Note: the PDK is modified. The flow below ran on IHP SG13G2 with a modified .lib file, in which the cells' delays, pin capacitances and power were randomly rescaled. The results are therefore not those of the original IHP SG13G2. The other PDK files (.lef, .gds, wire RC) are unchanged.

## src/rtl/cpu_hazard_ctrl_pkg.sv

```systemverilog
// Shared CPU constants for the hazard scoreboard: register file shape,
// operand encoding and default forwardability latencies.
package cpu_pkg;
    localparam int NREG      = 8;  // architectural registers
    localparam int REG_W     = 3;  // register address width
    localparam int OPND_W    = 4;  // source operand width
    localparam int NOREG_BIT = 3;  // operand bit meaning "no register"
    localparam int CNT_W     = 2;  // per-register countdown width
    localparam int ALU_LAT   = 1;  // countdown for a non-load writer
    localparam int LD_LAT    = 2;  // countdown for a load writer

    typedef logic [REG_W-1:0]  reg_addr_t;
    typedef logic [OPND_W-1:0] opnd_t;
    typedef logic [CNT_W-1:0]  cnt_t;

    // Saturating decrement toward zero.
    function automatic cnt_t cnt_dec(input cnt_t x);
        return (x != '0) ? cnt_t'(x - 1'b1) : '0;
    endfunction
endpackage

```

## src/rtl/cpu_hazard_ctrl_if.sv

```systemverilog
// Decode-stage issue bus into the hazard scoreboard and its stall/status
// returns. The pipeline drives as master, the scoreboard is the slave.
interface cpu_hazard_ctrl_if #(
    parameter int PERF_W = 16
);
    import cpu_pkg::*;

    logic              issue_valid;
    opnd_t             issue_rx;
    opnd_t             issue_ry;
    logic              issue_wr_en;
    reg_addr_t         issue_wr_reg;
    logic              issue_is_load;
    logic              flush;
    logic              o_stall;
    logic              o_busy;
    logic [PERF_W-1:0] o_stall_cnt;

    modport master (
        output issue_valid, issue_rx, issue_ry, issue_wr_en, issue_wr_reg,
               issue_is_load, flush,
        input  o_stall, o_busy, o_stall_cnt
    );

    modport slave (
        input  issue_valid, issue_rx, issue_ry, issue_wr_en, issue_wr_reg,
               issue_is_load, flush,
        output o_stall, o_busy, o_stall_cnt
    );
endinterface

```

## src/rtl/cpu_hazard_cnt.sv

```systemverilog
// Single-register forwardability countdown. A new writer never shortens
// an in-flight countdown (WAW: younger ALU op behind an older load).
module cpu_hazard_cnt
    import cpu_pkg::*;
(
    input  logic clk,
    input  logic reset,
    input  logic clr,
    input  logic load_en,
    input  cnt_t load_val,
    output cnt_t cnt
);
    cnt_t dec_val;

    assign dec_val = cnt_dec(cnt);

    // Countdown register: reset, then flush, then load-with-max, else decrement.
    always_ff @(posedge clk) begin
        if (reset)
            cnt <= '0;
        else if (clr)
            cnt <= '0;
        else if (load_en)
            cnt <= (load_val > dec_val) ? load_val : dec_val;
        else
            cnt <= dec_val;
    end
endmodule

```

## src/rtl/cpu_hazard_ctrl.sv

```systemverilog
// Register-hazard scoreboard at the decode/execute boundary. Stalls decode
// while a source register's result is still two or more cycles from being
// forwardable, and counts stall cycles (saturating).
module cpu_hazard_ctrl
    import cpu_pkg::REG_W, cpu_pkg::CNT_W, cpu_pkg::NOREG_BIT, cpu_pkg::cnt_t;
#(
    parameter int NREG    = cpu_pkg::NREG,
    parameter int ALU_LAT = cpu_pkg::ALU_LAT,
    parameter int LD_LAT  = cpu_pkg::LD_LAT,
    parameter int PERF_W  = 16
) (
    input logic              clk,
    input logic              reset,
    cpu_hazard_ctrl_if.slave bus
);
    logic [NREG-1:0][CNT_W-1:0] cnt;
    logic [PERF_W-1:0]          stall_cnt;
    logic                       hot_x;
    logic                       hot_y;
    logic                       stall;
    logic                       accept;
    cnt_t                       lat;

    // A source is hot when it names register r and r is not yet forwardable.
    always_comb begin
        hot_x = 1'b0;
        hot_y = 1'b0;
        for (int r = 0; r < NREG; r++) begin
            if (!bus.issue_rx[NOREG_BIT] && bus.issue_rx[REG_W-1:0] == REG_W'(r)
                && cnt[r] >= cnt_t'(2))
                hot_x = 1'b1;
            if (!bus.issue_ry[NOREG_BIT] && bus.issue_ry[REG_W-1:0] == REG_W'(r)
                && cnt[r] >= cnt_t'(2))
                hot_y = 1'b1;
        end
    end

    assign stall  = bus.issue_valid && !bus.flush && (hot_x || hot_y);
    assign accept = bus.issue_valid && !stall && !bus.flush;
    assign lat    = bus.issue_is_load ? cnt_t'(LD_LAT) : cnt_t'(ALU_LAT);

    for (genvar g = 0; g < NREG; g++) begin : g_reg
        cpu_hazard_cnt u_cnt (
            .clk      (clk),
            .reset    (reset),
            .clr      (bus.flush),
            .load_en  (accept && bus.issue_wr_en && bus.issue_wr_reg == REG_W'(g)),
            .load_val (lat),
            .cnt      (cnt[g])
        );
    end

    // Stall-cycle perf counter: saturates at all-ones, only reset clears it.
    always_ff @(posedge clk) begin
        if (reset)
            stall_cnt <= '0;
        else if (stall && stall_cnt != '1)
            stall_cnt <= stall_cnt + 1'b1;
    end

    assign bus.o_stall     = stall;
    assign bus.o_busy      = |cnt;
    assign bus.o_stall_cnt = stall_cnt;
endmodule

```

## src/flat_wrapper.sv

```systemverilog
// flat-port wrapper written by rule: the top's interface ports become plain ports
module cpu_hazard_ctrl_flat import cpu_pkg::REG_W, cpu_pkg::CNT_W, cpu_pkg::NOREG_BIT, cpu_pkg::cnt_t;
#(
    parameter int NREG    = cpu_pkg::NREG,
    parameter int ALU_LAT = cpu_pkg::ALU_LAT,
    parameter int LD_LAT  = cpu_pkg::LD_LAT,
    parameter int PERF_W  = 16
)
  (clk, reset, bus_issue_valid, bus_issue_rx, bus_issue_ry, bus_issue_wr_en, bus_issue_wr_reg, bus_issue_is_load, bus_flush, bus_o_stall, bus_o_busy, bus_o_stall_cnt);
  cpu_hazard_ctrl_if #(.PERF_W(PERF_W)) bus_i ();
  input logic clk;
  input logic reset;
  input wire logic [$bits(bus_i.issue_valid)-1:0] bus_issue_valid;
  input wire logic [$bits(bus_i.issue_rx)-1:0] bus_issue_rx;
  input wire logic [$bits(bus_i.issue_ry)-1:0] bus_issue_ry;
  input wire logic [$bits(bus_i.issue_wr_en)-1:0] bus_issue_wr_en;
  input wire logic [$bits(bus_i.issue_wr_reg)-1:0] bus_issue_wr_reg;
  input wire logic [$bits(bus_i.issue_is_load)-1:0] bus_issue_is_load;
  input wire logic [$bits(bus_i.flush)-1:0] bus_flush;
  output wire logic [$bits(bus_i.o_stall)-1:0] bus_o_stall;
  output wire logic [$bits(bus_i.o_busy)-1:0] bus_o_busy;
  output wire logic [$bits(bus_i.o_stall_cnt)-1:0] bus_o_stall_cnt;
  assign bus_i.issue_valid = bus_issue_valid;
  assign bus_i.issue_rx = bus_issue_rx;
  assign bus_i.issue_ry = bus_issue_ry;
  assign bus_i.issue_wr_en = bus_issue_wr_en;
  assign bus_i.issue_wr_reg = bus_issue_wr_reg;
  assign bus_i.issue_is_load = bus_issue_is_load;
  assign bus_i.flush = bus_flush;
  assign bus_o_stall = bus_i.o_stall;
  assign bus_o_busy = bus_i.o_busy;
  assign bus_o_stall_cnt = bus_i.o_stall_cnt;
  cpu_hazard_ctrl #(.NREG(NREG), .ALU_LAT(ALU_LAT), .LD_LAT(LD_LAT), .PERF_W(PERF_W)) u_core (.clk(clk), .reset(reset), .bus(bus_i));
endmodule
```

## config.mk

```make
export PLATFORM = ihp-sg13g2
export DESIGN_NAME = cpu_hazard_ctrl_flat
export DESIGN_NICKNAME = d
export VERILOG_FILES = /design/src/rtl/cpu_hazard_ctrl_pkg.sv /design/src/rtl/cpu_hazard_ctrl_if.sv /design/src/rtl/cpu_hazard_cnt.sv /design/src/rtl/cpu_hazard_ctrl.sv /design/src/flat_wrapper.sv
export SDC_FILE = /design/constraint.sdc
export NUM_CORES = 1
export LEC_CHECK = 0
export ABC_AREA = 1
export BUFFER_PORTS_ARGS = -buffer_cell sg13g2_buf_2
export CAP_MARGIN = 10
export CORE_MARGIN = 24
export CORE_UTILIZATION = 40
export CTS_CLUSTER_DIAMETER = 120
export DETAILED_ROUTE_END_ITERATION = 8
export GPL_ROUTABILITY_DRIVEN = 0
export LIB_FILES = /design/modified/sg13g2_stdcell_typ_1p20V_25C.lib
export PLACE_DENSITY_LB_ADDON = 0.2
export SLEW_MARGIN = 20
export SYNTH_ARGS = -nofsm -noshare
export SYNTH_HDL_FRONTEND = slang
export SYNTH_SLANG_ARGS = --single-unit
export TNS_END_PERCENT = 10
```

## constraint.sdc

```tcl
create_clock -name clk -period 3.2 [get_ports clk]
set_clock_uncertainty 0.1 [all_clocks]
set_input_delay 0 -clock clk [delete_from_list [all_inputs] [get_ports clk]]
set_output_delay 0 -clock clk [all_outputs]
set_load 0.01 [all_outputs]
```

## ihp-sg13g2_excerpts/config.mk

```make
# From ihp-sg13g2/config.mk (excerpt)
# A value set with ?= is a default, which the design's own settings replace.
export DONT_USE_CELLS += \
sg13g2_lgcp_1 \
sg13g2_sighold \
sg13g2_slgcp_1 \
sg13g2_dfrbp_2
export IO_PLACER_V ?= Metal2
export IO_PLACER_H ?= Metal3
export MIN_ROUTING_LAYER    ?= Metal2
export MAX_ROUTING_LAYER    ?= Metal5
```

## ihp-sg13g2_excerpts/tech.lef

```lef
# From ihp-sg13g2/lef/sg13g2_tech.lef (excerpt)
LAYER Metal2
  TYPE ROUTING ;
  DIRECTION VERTICAL ;
  PITCH 0.48 ;
  WIDTH 0.20 ;
END Metal2
LAYER Metal3
  TYPE ROUTING ;
  DIRECTION HORIZONTAL ;
  PITCH 0.42 ;
  WIDTH 0.20 ;
END Metal3
LAYER Metal4
  TYPE ROUTING ;
  DIRECTION VERTICAL ;
  PITCH 0.48 ;
  WIDTH 0.20 ;
END Metal4
LAYER Metal5
  TYPE ROUTING ;
  DIRECTION HORIZONTAL ;
  PITCH 0.42 ;
  WIDTH 0.20 ;
END Metal5
# From ihp-sg13g2/lef/sg13g2_stdcell.lef (excerpt)
SITE CoreSite
  CLASS CORE ;
  SIZE 0.48 BY 3.78 ;
END CoreSite
```

## ihp-sg13g2_excerpts/setRC.tcl

```tcl
# From ihp-sg13g2/setRC.tcl (excerpt)
# Resistance in kohm and capacitance in pF, per um of wire. Final timing uses extracted values instead.
set_layer_rc -layer Metal2 -resistance 2.53519E-03 -capacitance 1.69121E-04
set_layer_rc -layer Metal3 -resistance 1.54329E-03 -capacitance 1.82832E-04
set_layer_rc -layer Metal4 -resistance 6.31424E-04 -capacitance 1.66454E-04
set_layer_rc -layer Metal5 -resistance 6.84051E-04 -capacitance 8.57431E-05
set_wire_rc -signal -resistance 2.07259E-03 -capacitance 1.73072E-04
set_wire_rc -clock -resistance 2.48603E-03 -capacitance 1.44812E-04
```

## ihp-sg13g2_excerpts/modified/cells.lib

```liberty
/* modified .lib (not the original values) */
/* An excerpt, not the whole library; the values are the modified ones that the flow read. Cells:
   for some kinds of gate, the type with the most total area after synthesis. Some cells of the
   worst setup path after synthesis are included. Some of that path's arcs have their delay table,
   with only the index points near the path's slews and loads. Where several tables fit an arc's
   edges, the slowest sets its delay; tables that set no delay on this path are left out. The other
   tables are samples, cut to their first index points. Other cells, attributes and tables are
   omitted. */
/* /design/modified/sg13g2_stdcell_typ_1p20V_25C.lib (modified) */
library (sg13g2_stdcell_typ_1p20V_25C) {
  delay_model : table_lookup;
  capacitive_load_unit (1,pf);
  leakage_power_unit : "1pW";
  time_unit : "1ns";
  voltage_unit : "1V";
  input_threshold_pct_fall : 50;
  input_threshold_pct_rise : 50;
  nom_voltage : 1.2;
  output_threshold_pct_fall : 50;
  output_threshold_pct_rise : 50;
  slew_lower_threshold_pct_fall : 20;
  slew_lower_threshold_pct_rise : 20;
  slew_upper_threshold_pct_fall : 80;
  slew_upper_threshold_pct_rise : 80;
  power_lut_template (POWER_7x7ds1) {
    variable_1 : input_transition_time;
    variable_2 : total_output_net_capacitance;
  }
  lu_table_template (TIMING_DELAY_7x7ds1) {
    variable_1 : input_net_transition;
    variable_2 : total_output_net_capacitance;
  }
  power_lut_template (passive_POWER_7x1ds1) {
    variable_1 : input_transition_time;
  }
  cell (sg13g2_a21oi_1) {
    area : 9.072;
    cell_leakage_power : 93.8711;
    pin (Y) {
      direction : "output";
      function : "!((A1*A2)+B1)";
      timing () {
        related_pin : "B1";
        timing_sense : negative_unate;
        timing_type : combinational;
        when : "(A1 * !A2)";
        cell_rise (TIMING_DELAY_7x7ds1) {
          index_1 ("0.0186, 0.0966");
          index_2 ("0.001, 0.0234, 0.039");
          values ( \
            "0.0557573, 0.224131, 0.33826", \
            "0.0900575, 0.26853, 0.382971" \
          );
        }
      }
      internal_power () {
        related_pin : "B1";
        rise_power (POWER_7x7ds1) {
          index_1 ("0.0186, 0.0966");
          index_2 ("0.001, 0.0234, 0.039");
          values ( \
            "0.00271188, 0.00325296, 0.00320304", \
            "0.00264, 0.00295201, 0.00301009" \
          );
        }
      }
    }
    pin (A1) {
      direction : "input";
      capacitance : 0.00403865;
    }
    pin (A2) {
      direction : "input";
      capacitance : 0.00408632;
    }
    pin (B1) {
      direction : "input";
      capacitance : 0.00385691;
    }
  }
  cell (sg13g2_buf_4) {
    area : 14.5152;
    cell_leakage_power : 280.004;
    pin (X) {
      direction : "output";
      function : "A";
      timing () {
        related_pin : "A";
        timing_sense : positive_unate;
        timing_type : combinational;
        cell_fall (TIMING_DELAY_7x7ds1) {
          index_1 ("0.174, 0.3294");
          index_2 ("0.001, 0.0936, 0.156");
          values ( \
            "0.210447, 0.324177, 0.384237", \
            "0.269798, 0.391715, 0.451982" \
          );
        }
      }
    }
    pin (A) {
      direction : "input";
      capacitance : 0.00470173;
    }
  }
  cell (sg13g2_dfrbpq_1) {
    area : 48.9888;
    cell_leakage_power : 316.52;
    pin (Q) {
      direction : "output";
      function : "IQ";
      timing () {
        related_pin : "CLK";
        timing_sense : non_unate;
        timing_type : rising_edge;
        cell_rise (TIMING_DELAY_7x7ds1) {
          index_1 ("0.0186, 0.0966, 0.174");
          index_2 ("0.001, 0.0234");
          values ( \
            "0.228216, 0.323472", \
            "0.283069, 0.379165", \
            "0.320546, 0.416465" \
          );
        }
      }
    }
    pin (CLK) {
      direction : "input";
      capacitance : 0.00288047;
      internal_power () {
        rise_power (passive_POWER_7x1ds1) {
          index_1 ("0.0186, 0.0966, 0.174");
          values ( \
            "0.0134771, 0.0130058, 0.013038" \
          );
        }
      }
    }
    pin (D) {
      direction : "input";
      capacitance : 0.0014764;
    }
    pin (RESET_B) {
      direction : "input";
      capacitance : 0.00529013;
    }
    ff (IQ,IQN) {
      clear : "RESET_B'";
      clocked_on : "CLK";
      next_state : "D";
    }
  }
  cell (sg13g2_inv_1) {
    area : 5.4432;
    cell_leakage_power : 39.692;
    pin (Y) {
      direction : "output";
      function : "!(A)";
      timing () {
        related_pin : "A";
        timing_sense : negative_unate;
        timing_type : combinational;
        cell_rise (TIMING_DELAY_7x7ds1) {
          index_1 ("0.0186, 0.0966, 0.174");
          index_2 ("0.001, 0.0234, 0.039");
          values ( \
            "0.0331092, 0.136684, 0.206301", \
            "0.0641318, 0.20508, 0.277471", \
            "0.0796295, 0.259258, 0.340092" \
          );
        }
      }
    }
    pin (A) {
      direction : "input";
      capacitance : 0.00295347;
    }
  }
  cell (sg13g2_nand2_1) {
    area : 7.2576;
    cell_leakage_power : 54.4346;
    pin (Y) {
      direction : "output";
      function : "!(A*B)";
      timing () {
        related_pin : "A";
        timing_sense : negative_unate;
        timing_type : combinational;
        cell_rise (TIMING_DELAY_7x7ds1) {
          index_1 ("0.0186, 0.0966");
          index_2 ("0.001, 0.0234");
          values ( \
            "0.0361216, 0.138108", \
            "0.0694919, 0.205926" \
          );
        }
        cell_fall (TIMING_DELAY_7x7ds1) {
          index_1 ("0.0186, 0.0966, 0.174");
          index_2 ("0.001, 0.0234");
          values ( \
            "0.0479374, 0.197386", \
            "0.0841606, 0.263302", \
            "0.104579, 0.319905" \
          );
        }
      }
    }
    pin (A) {
      direction : "input";
      capacitance : 0.00305909;
    }
    pin (B) {
      direction : "input";
      capacitance : 0.00315681;
    }
  }
  cell (sg13g2_nor2_1) {
    area : 7.2576;
    cell_leakage_power : 82.0943;
    pin (Y) {
      direction : "output";
      function : "!(A+B)";
    }
    pin (A) {
      direction : "input";
      capacitance : 0.00422655;
    }
    pin (B) {
      direction : "input";
      capacitance : 0.00405749;
    }
  }
  cell (sg13g2_nor2b_2) {
    area : 12.7008;
    pin (Y) {
      direction : "output";
      function : "!(A+!B_N)";
      timing () {
        related_pin : "A";
        timing_sense : negative_unate;
        timing_type : combinational;
        cell_rise (TIMING_DELAY_7x7ds1) {
          index_1 ("0.0966, 0.174, 0.3294, 0.6408, 1.263");
          index_2 ("0.001, 0.0468, 0.078");
          values ( \
            "0.0743927, 0.293252, 0.424208", \
            "0.0894696, 0.341942, 0.474765", \
            "0.11042, 0.425813, 0.572508", \
            "0.137432, 0.552405, 0.733633", \
            "0.171929, 0.725345, 0.960481" \
          );
        }
      }
    }
    pin (A) {
      direction : "input";
      capacitance : 0.00788359;
    }
    pin (B_N) {
      direction : "input";
      capacitance : 0.00372585;
    }
  }
  cell (sg13g2_nor3_1) {
    area : 9.072;
    pin (Y) {
      direction : "output";
      function : "!(A+B+C)";
      timing () {
        related_pin : "C";
        timing_sense : negative_unate;
        timing_type : combinational;
        cell_rise (TIMING_DELAY_7x7ds1) {
          index_1 ("0.3294, 0.6408");
          index_2 ("0.001, 0.0234");
          values ( \
            "0.173173, 0.544418", \
            "0.221389, 0.686202" \
          );
        }
      }
    }
    pin (A) {
      direction : "input";
      capacitance : 0.00418526;
    }
    pin (B) {
      direction : "input";
      capacitance : 0.00420094;
    }
    pin (C) {
      direction : "input";
      capacitance : 0.00402928;
    }
  }
  cell (sg13g2_o21ai_1) {
    area : 9.072;
    cell_leakage_power : 68.3856;
    pin (Y) {
      direction : "output";
      function : "!((A1+A2)*B1)";
      timing () {
        related_pin : "A1";
        timing_sense : negative_unate;
        timing_type : combinational;
        cell_rise (TIMING_DELAY_7x7ds1) {
          index_1 ("0.0186, 0.0966, 0.174");
          index_2 ("0.001, 0.0234, 0.039");
          values ( \
            "0.0735256, 0.24599, 0.364082", \
            "0.104883, 0.281635, 0.400039", \
            "0.125272, 0.312142, 0.430979" \
          );
        }
      }
      internal_power () {
        related_pin : "B1";
        rise_power (POWER_7x7ds1) {
          index_1 ("0.0186, 0.0966, 0.174");
          index_2 ("0.001, 0.0234");
          values ( \
            "0.00179519, 0.00233957", \
            "0.00163261, 0.00208938", \
            "0.00178979, 0.00193604" \
          );
        }
      }
    }
    pin (A1) {
      direction : "input";
      capacitance : 0.00330412;
    }
    pin (A2) {
      direction : "input";
      capacitance : 0.00327379;
    }
    pin (B1) {
      direction : "input";
      capacitance : 0.00314544;
    }
  }
  cell (sg13g2_tiehi) {
    area : 7.2576;
    cell_leakage_power : 41.2269;
    pin (L_HI) {
      direction : "output";
      function : "1";
    }
  }
  cell (sg13g2_xnor2_1) {
    area : 14.5152;
    cell_leakage_power : 177.238;
    pin (Y) {
      direction : "output";
      function : "!(A^B)";
      timing () {
        related_pin : "A";
        timing_sense : non_unate;
        timing_type : combinational;
        cell_rise (TIMING_DELAY_7x7ds1) {
          index_1 ("0.0186, 0.0966");
          index_2 ("0.001, 0.0234, 0.039");
          values ( \
            "0.0712589, 0.244204, 0.362015", \
            "0.107339, 0.286344, 0.404631" \
          );
        }
      }
    }
    pin (A) {
      direction : "input";
      capacitance : 0.00837647;
    }
    pin (B) {
      direction : "input";
      capacitance : 0.00758158;
    }
  }
}
```

# results with the modified .lib
Word-level counts from Yosys, hierarchy flattened
Index checks and enable logic that the tools add are counted.

$lt $le $gt $ge: 16. Equality and inequality tests: 22. Muxes and demuxes: 41. $add $sub $neg: 9. Reductions and logical operators: 64.

Operators by type and width (count): $mux 2 (25); $logic_and 1x1->1 (46); $eq 3x3->1 const B (12); $eq 3x2->1 const B (6); $add 16x1->16 const B (1); $ge 2x2->1 const B (8); $gt 2x2->1 (8); $mux 1 (16); $ne 16x16->1 const B (1); $reduce_bool 2->1 (8); $reduce_or 16->1 (1); $sub 2x1->2 const B (8); $eq 3x1->1 const B (3); $logic_not 3->1 (3); $logic_not 1->1 (4); $reduce_or 2->1 (1); $logic_or 1x1->1 (1).

Output and inout port bits: 18. Flip-flop bits (word level): 32.

Depth between registers and ports, before layout
Word-level depth: 19. Gate-level depth with buffers: 13.

Modules after synthesis
A second synthesis with hierarchy kept.

Cells, all modules: 282. Area, all modules: 3772.1 µm².

Modules (own cells, without submodules): cpu_hazard_ctrl (area an instance 2088.4 µm², cells each 170, instances 1); cpu_hazard_cnt (area an instance 210.5 µm², cells each 14, instances 8).

Worst setup path before layout
No wires, ideal clock.

Path kind: flip-flop to flip-flop. Start point: register u_core.stall_cnt[1] (netlist: u_core.bus.o_stall_cnt[1]). End point: register u_core.stall_cnt[2] (netlist: u_core.bus.o_stall_cnt[2]). Data required time: 2911 ps. Buffers on the path: 1. Arrival time: 2760 ps. Cell stages (with the launch flop): 12. Setup slack: 152 ps. Cells stage by stage: dfrbpq_1 > nand2_2 > nor2b_2 > nand4_1 > nor3_1 > nand4_1 > nor2b_2 > nand4_1 > buf_4 > nand2_1 > nand2_1 > a21oi_1.

Cells in the longest elaborated chain, start to end: 2. Elaborated cells between the ends (all ways): 3. Classes of those cells: 1 x add/sub; 1 x eq/ne; 1 x reduce/logical.

RTL lines: start: declaration (line cpu_hazard_ctrl.sv:17) `logic [PERF_W-1:0] stall_cnt;`; start signal: assignment (line cpu_hazard_ctrl.sv:58) `stall_cnt <= stall_cnt + 1'b1;`; parallel branches: the longest is 2 deep, another holds $add 16x1->16.

Several ways; the timed one is not identified. A chain may end at the register's enable or synchronous reset.

Final worst setup path
Start point: register u_core.stall_cnt[0] (netlist: u_core.bus.o_stall_cnt[0]). End point: register u_core.stall_cnt[1] (netlist: u_core.bus.o_stall_cnt[1]).

The elaborated chain is that of the path after synthesis.

Use of the excerpt's cells after synthesis
Cells by type: dfrbpq_1 (count 32, area 1567.6 µm²); a21oi_1 (count 27, area 244.9 µm²); o21ai_1 (count 26, area 235.9 µm²); nand2_1 (count 28, area 203.2 µm²); nor2_1 (count 26, area 188.7 µm²); inv_1 (count 30, area 163.3 µm²); nor3_1 (count 12, area 108.9 µm²); xnor2_1 (count 4, area 58.1 µm²); nor2b_2 (count 3, area 38.1 µm²); buf_4 (count 2, area 29.0 µm²); tiehi (count 1, area 7.3 µm²); types not in the excerpt (13) (count 48, area 506.0 µm²); total (count 239, area 3351.0 µm²).

Cell delays on the worst setup path before layout
No wires, ideal clock.

Path kind: flip-flop to flip-flop. Launch clock arrival: 0.0000 ns.

Arc by arc: dfrbpq_1 (pins CLK -> Q, transitions rise -> rise, input transition 0.0000 ns, fanout 3, load capacitance 0.0203 pF, arc delay 0.2969 ns, output arrival 0.2969 ns); nand2_2 (pins B -> Y, transitions rise -> fall, input transition 0.1330 ns, fanout 2, load capacitance 0.0119 pF, arc delay 0.1472 ns, output arrival 0.4441 ns); nor2b_2 (pins A -> Y, transitions fall -> rise, input transition 0.1030 ns, fanout 2, load capacitance 0.0061 pF, arc delay 0.1002 ns, output arrival 0.5444 ns); nand4_1 (pins A -> Y, transitions rise -> fall, input transition 0.0845 ns, fanout 3, load capacitance 0.0191 pF, arc delay 0.3643 ns, output arrival 0.9087 ns); nor3_1 (pins C -> Y, transitions fall -> rise, input transition 0.3859 ns, fanout 3, load capacitance 0.0148 pF, arc delay 0.4220 ns, output arrival 1.3306 ns); nand4_1 (pins A -> Y, transitions rise -> fall, input transition 0.3890 ns, fanout 2, load capacitance 0.0152 pF, arc delay 0.4632 ns, output arrival 1.7939 ns); nor2b_2 (pins A -> Y, transitions fall -> rise, input transition 0.3982 ns, fanout 3, load capacitance 0.0140 pF, arc delay 0.2118 ns, output arrival 2.0057 ns); nand4_1 (pins A -> Y, transitions rise -> fall, input transition 0.1876 ns, fanout 1, load capacitance 0.0045 pF, arc delay 0.2161 ns, output arrival 2.2218 ns); buf_4 (pins A -> X, transitions fall -> fall, input transition 0.1783 ns, fanout 10, load capacitance 0.0361 pF, arc delay 0.2553 ns, output arrival 2.4771 ns); nand2_1 (pins A -> Y, transitions fall -> rise, input transition 0.0799 ns, fanout 2, load capacitance 0.0072 pF, arc delay 0.0984 ns, output arrival 2.5755 ns); nand2_1 (pins A -> Y, transitions rise -> fall, input transition 0.0856 ns, fanout 1, load capacitance 0.0038 pF, arc delay 0.1006 ns, output arrival 2.6761 ns); a21oi_1 (pins B1 -> Y, transitions fall -> rise, input transition 0.0734 ns, fanout 1, load capacitance 0.0015 pF, arc delay 0.0835 ns, output arrival 2.7596 ns).

Arrival time: 2.7596 ns. Data required time: 2.9113 ns. Setup slack: 0.1516 ns.

# results with the modified .lib
==> tab_implementation.tex <==
\begin{tabular}{lr}
\hline
Metric & Value \\
\hline
\multicolumn{2}{l}{\textbf{Status}} \\
\quad Result of the run & finished clean \\
\multicolumn{2}{l}{\textbf{Logic synthesis}} \\
\quad Post-synthesis sequential area ratio & 0.4678 \\
\quad Post-synth top area cell & sg13g2\_dfrbpq\_1 \\
\quad Synthesized flop and latch total & 32 \\
\quad Synth warn & 1 \\
\quad Post-Synthesis Cells & around 240 \\
\quad Dominant cells by area after synthesis & sg13g2\_dfrbpq\_1, sg13g2\_a21oi\_1, sg13g2\_o21ai\_1 \\
\quad Mean post-synth cell area & between 10 and 15 µm² \\
\quad Distinct cells, synth & 24 \\
\quad Combined area of all synthesized cells & 3351 µm² \\
\quad Share of Yosys cell area claimed by the top area cell type & 0.4678 \\
\multicolumn{2}{l}{\textbf{STA}} \\
\quad Final Max Tran Viols & 0 \\
\quad Unrepaired setup endpoints after global routing & true \\
\quad Crit share post-route & 0.9514 \\
\quad Final critical path time including I/O delays and setup & roughly 3.0 ns \\
\quad Worst relative slew slack & 0.8394 \\
\quad PnR worst setup slack & approximately 0.16 ns \\
\quad Max-fanout violation count & 0 \\
\quad Hold Vio Cnt, Final & 0 \\
\quad Final count of negative-setup-slack endpoints & 0 \\
\quad Worst hold-check slack & 0.1189 ns \\
\quad Peak clock frequency supported by timing & 0.3285 GHz \\
\quad Worst Max-Slew Pin Slew & 0.4028 ns \\
\multicolumn{2}{l}{\textbf{Pwr}} \\
\quad Leakage power & about 170 nW \\
\quad Worst supply voltage drop on vdd & 1.616 mV \\
\quad Power density over the cells & between 200 and 250 nW/µm² \\
\multicolumn{2}{l}{\textbf{GRT}} \\
\quad GR Overflow Total & 0 \\
\quad Tot GR Track Use & 0.04941 \\
\quad Maximum number of pins on one net before global-route repair & 9 \\
\quad Global-route wire length before repair & roughly 11,000 µm \\
\quad Initial antenna violation count & 0 \\
\quad Number of global-route vias before repair & approximately 1,800 \\
\multicolumn{2}{l}{\textbf{Setup path}} \\
\quad Critical Path Sink Type & register \\
\quad Startpoint class of the critical path & register \\
\quad Number of cells on the worst reg-to-reg path & 12 \\
\quad R2r startpoint & u\_core.bus.o\_stall\_cnt[0] \\
\quad Arrival time reported for the critical path endpoint & roughly 3.2 ns \\
\quad Largest driver fanout on the critical path & 5 \\
\quad Reg-to-reg setup timing slack & 0.16 ns \\
\quad Critical setup path kind & reg2reg \\
\quad Data required time at the worst endpoint & between 3 and 4 ns \\
\quad Worst setup path startpoint & u\_core.bus.o\_stall\_cnt[0] \\
\multicolumn{2}{l}{\textbf{Drt}} \\
\quad Iteration-0 DRC count of the detailed router & $\sim$110 \\
\quad Number of nets with antenna violations after detailed routing & 0 \\
\quad Post-DR wirelength/cell & about 21 µm \\
\quad DR vias/cell & 5.486 \\
\quad Iteration count of the initial detailed-routing pass & 4 \\
\quad Total vias in the final route & between 1,500 and 2,000 \\
\quad Total routed wirelength & slightly below 7000 µm \\
\quad Post-detailed-route DRC marker count & 0 \\
\multicolumn{2}{l}{\textbf{Layout}} \\
\quad Diode insertion count for antenna repair & 0 \\
\quad Total Nets Final & 352 \\
\quad Commonest non-fill, non-tap cell in the layout & sg13g2\_buf\_2 \\
\quad Area growth from synthesis to layout & 27.18\% \\
\quad End-of-flow core utilization & 0.5375 \\
\quad Fillers & 472 \\
\quad Seq. cell area & 1571 µm² \\
\quad Fin area & 4262 µm² \\
\quad Most used cells in the layout excluding fill and tap cells & sg13g2\_buf\_2, sg13g2\_tiehi, sg13g2\_inv\_1, sg13g2\_dfrbpq\_1 \\
\quad Multi-input logic area & approximately 1600 µm² \\
\quad Fraction of layout instances using a drive strength above 1 & 0.1862 \\
\multicolumn{2}{l}{\textbf{Die}} \\
\quad Width of the die & 139.5 µm \\
\quad Vertical extent of the die & 139.5 µm \\
\quad Tap cell count & 0 \\
\quad Initial core utilization & 0.4227 \\
\quad Core Box Area & around 8000 µm² \\
\quad Area of the die & $\sim$19,000 µm² \\
\quad Boundary Pins & 35 \\
\quad Cell row count & 23 \\
\multicolumn{2}{l}{\textbf{Place}} \\
\quad HPWL reported at the end of detailed placement & about 5500 µm \\
\quad Post-Place Setup Slack & roughly 0.11 ns \\
\quad Post-detailed-placement cell area & roughly 3900 µm² \\
\quad Number of port buffers & 34 \\
\multicolumn{2}{l}{\textbf{Clock tree}} \\
\quad Sinks on Clock Net & 32 \\
\quad Reg clk slew, reported paths & 0.07 ns \\
\quad Source-to-sink clock delay at the later pin of the worst-skew pair & 0.43 ns \\
\quad H-tree depth & 3 \\
\quad CTS tree & done \\
\quad Total CTS buffers & 9 \\
\quad Bufs on Longest Clock Path & 2 \\
\quad Clock root buffer master & sg13g2\_buf\_4 \\
\multicolumn{2}{l}{\textbf{Hold path}} \\
\quad Hold\_sp & bus\_flush \\
\quad Type of the tightest min-delay check & in2reg \\
\quad Worst Hold Depth & 4 \\
\multicolumn{2}{l}{\textbf{Job}} \\
\quad Number of max-cap violations & 0 \\
\hline
\end{tabular}
## synthesized netlist by cell type
cell type        instances
sg13g2_dfrbpq_1         32
sg13g2_inv_1            30
sg13g2_nand2_1          28
sg13g2_a21oi_1          27
sg13g2_nor2_1           26
sg13g2_o21ai_1          26
sg13g2_nor3_1           12
sg13g2_nor2b_1           9
sg13g2_a21o_1            6
sg13g2_a22oi_1           6
sg13g2_nand4_1           6
sg13g2_nand3_1           5
sg13g2_nor4_1            4
sg13g2_xnor2_1           4
sg13g2_nand2b_1          3
sg13g2_nor2b_2           3
sg13g2_buf_1             2
sg13g2_buf_4             2
sg13g2_nand2_2           2
sg13g2_xor2_1            2
sg13g2_a221oi_1          1
sg13g2_buf_2             1
sg13g2_nand3b_1          1
sg13g2_tiehi             1
## worst paths after layout
path / endpoint
max: u_core.bus.o_stall_cnt[1]
min: u_core.g_reg[3].u_cnt.cnt[1]
max reg2reg: u_core.bus.o_stall_cnt[1]
min reg2reg: u_core.bus.o_stall_cnt[2]
## metal layers
metal	global-route usage	vias to the layer above	wire length, µm
Metal4	0	0	115
Metal1	-	986	-
Metal3	0.08542	24	3363
Metal5	0	-	0
Metal2	0.1153	817	3478
## worst max-delay path, stage by stage, from the launching register on
cell and delay, ns:
sg13g2_dfrbpq_2 0.31, sg13g2_nand2_2 0.12, sg13g2_nor2b_2 0.10, sg13g2_nand4_1 0.25
sg13g2_buf_1 0.24, sg13g2_nor3_2 0.18, sg13g2_nand4_1 0.40, sg13g2_nor2b_2 0.22
sg13g2_nand4_1 0.29, sg13g2_buf_2 0.30, sg13g2_buf_1 0.19, sg13g2_a21oi_2 0.11
sg13g2_nor2_1 0.07
## power by group
part / total [W] / internal, W / switching (W)
Clock: 0.000219 / 0.000123 / 0.0000966
Sequential: 0.000660 / 0.000658 / 0.00000220
Combinational: 0.0000587 / 0.0000259 / 0.0000327
## logic make-up after synthesis
logic type,Yosys count,synth area share
simple gates,99,0.2496
buf+inv,35,0.06443
xor+xnor,6,0.02599
compound gates,66,0.1900
other cells,1,0.002166
flops,32,0.4678
## area by class of cell
cell class,instances,area share
tie cells,32,0.05449
clock buffers,9,0.03065
multi-input cells,171,0.3751
inverters,30,0.03831
repair buffers,59,0.1328
flip-flops and latches,32,0.3687
## metrics by stage
stage                     total power (W)  setup TNS, ns  std cells
after floorplan                 0.0007029              0        270
after global routing            0.0009657        -0.1635        333
after detailed placement        0.0007242              0        312
after CTS                       0.0009404              0        326
after global placement          0.0007241              0        312
final                           0.0009383              0        333
## sequential cells by signal (all words and copies together) (netlist names)
signal	cells
u_core.g.u_cnt.cnt	16
u_core.bus.o_stall_cnt	16
## timing repair
| action | CTS | global route |
|---|---|---|
| setup endpoints to repair | 0 | 15 |
| resized for setup | 0 | 14 |
| hold endpoints to repair | 13 | 1 |
| hold buffers | 5 | 1 |
| setup buffers | 0 | 6 |
No activity file was read; power rests on OpenSTA's default activity.
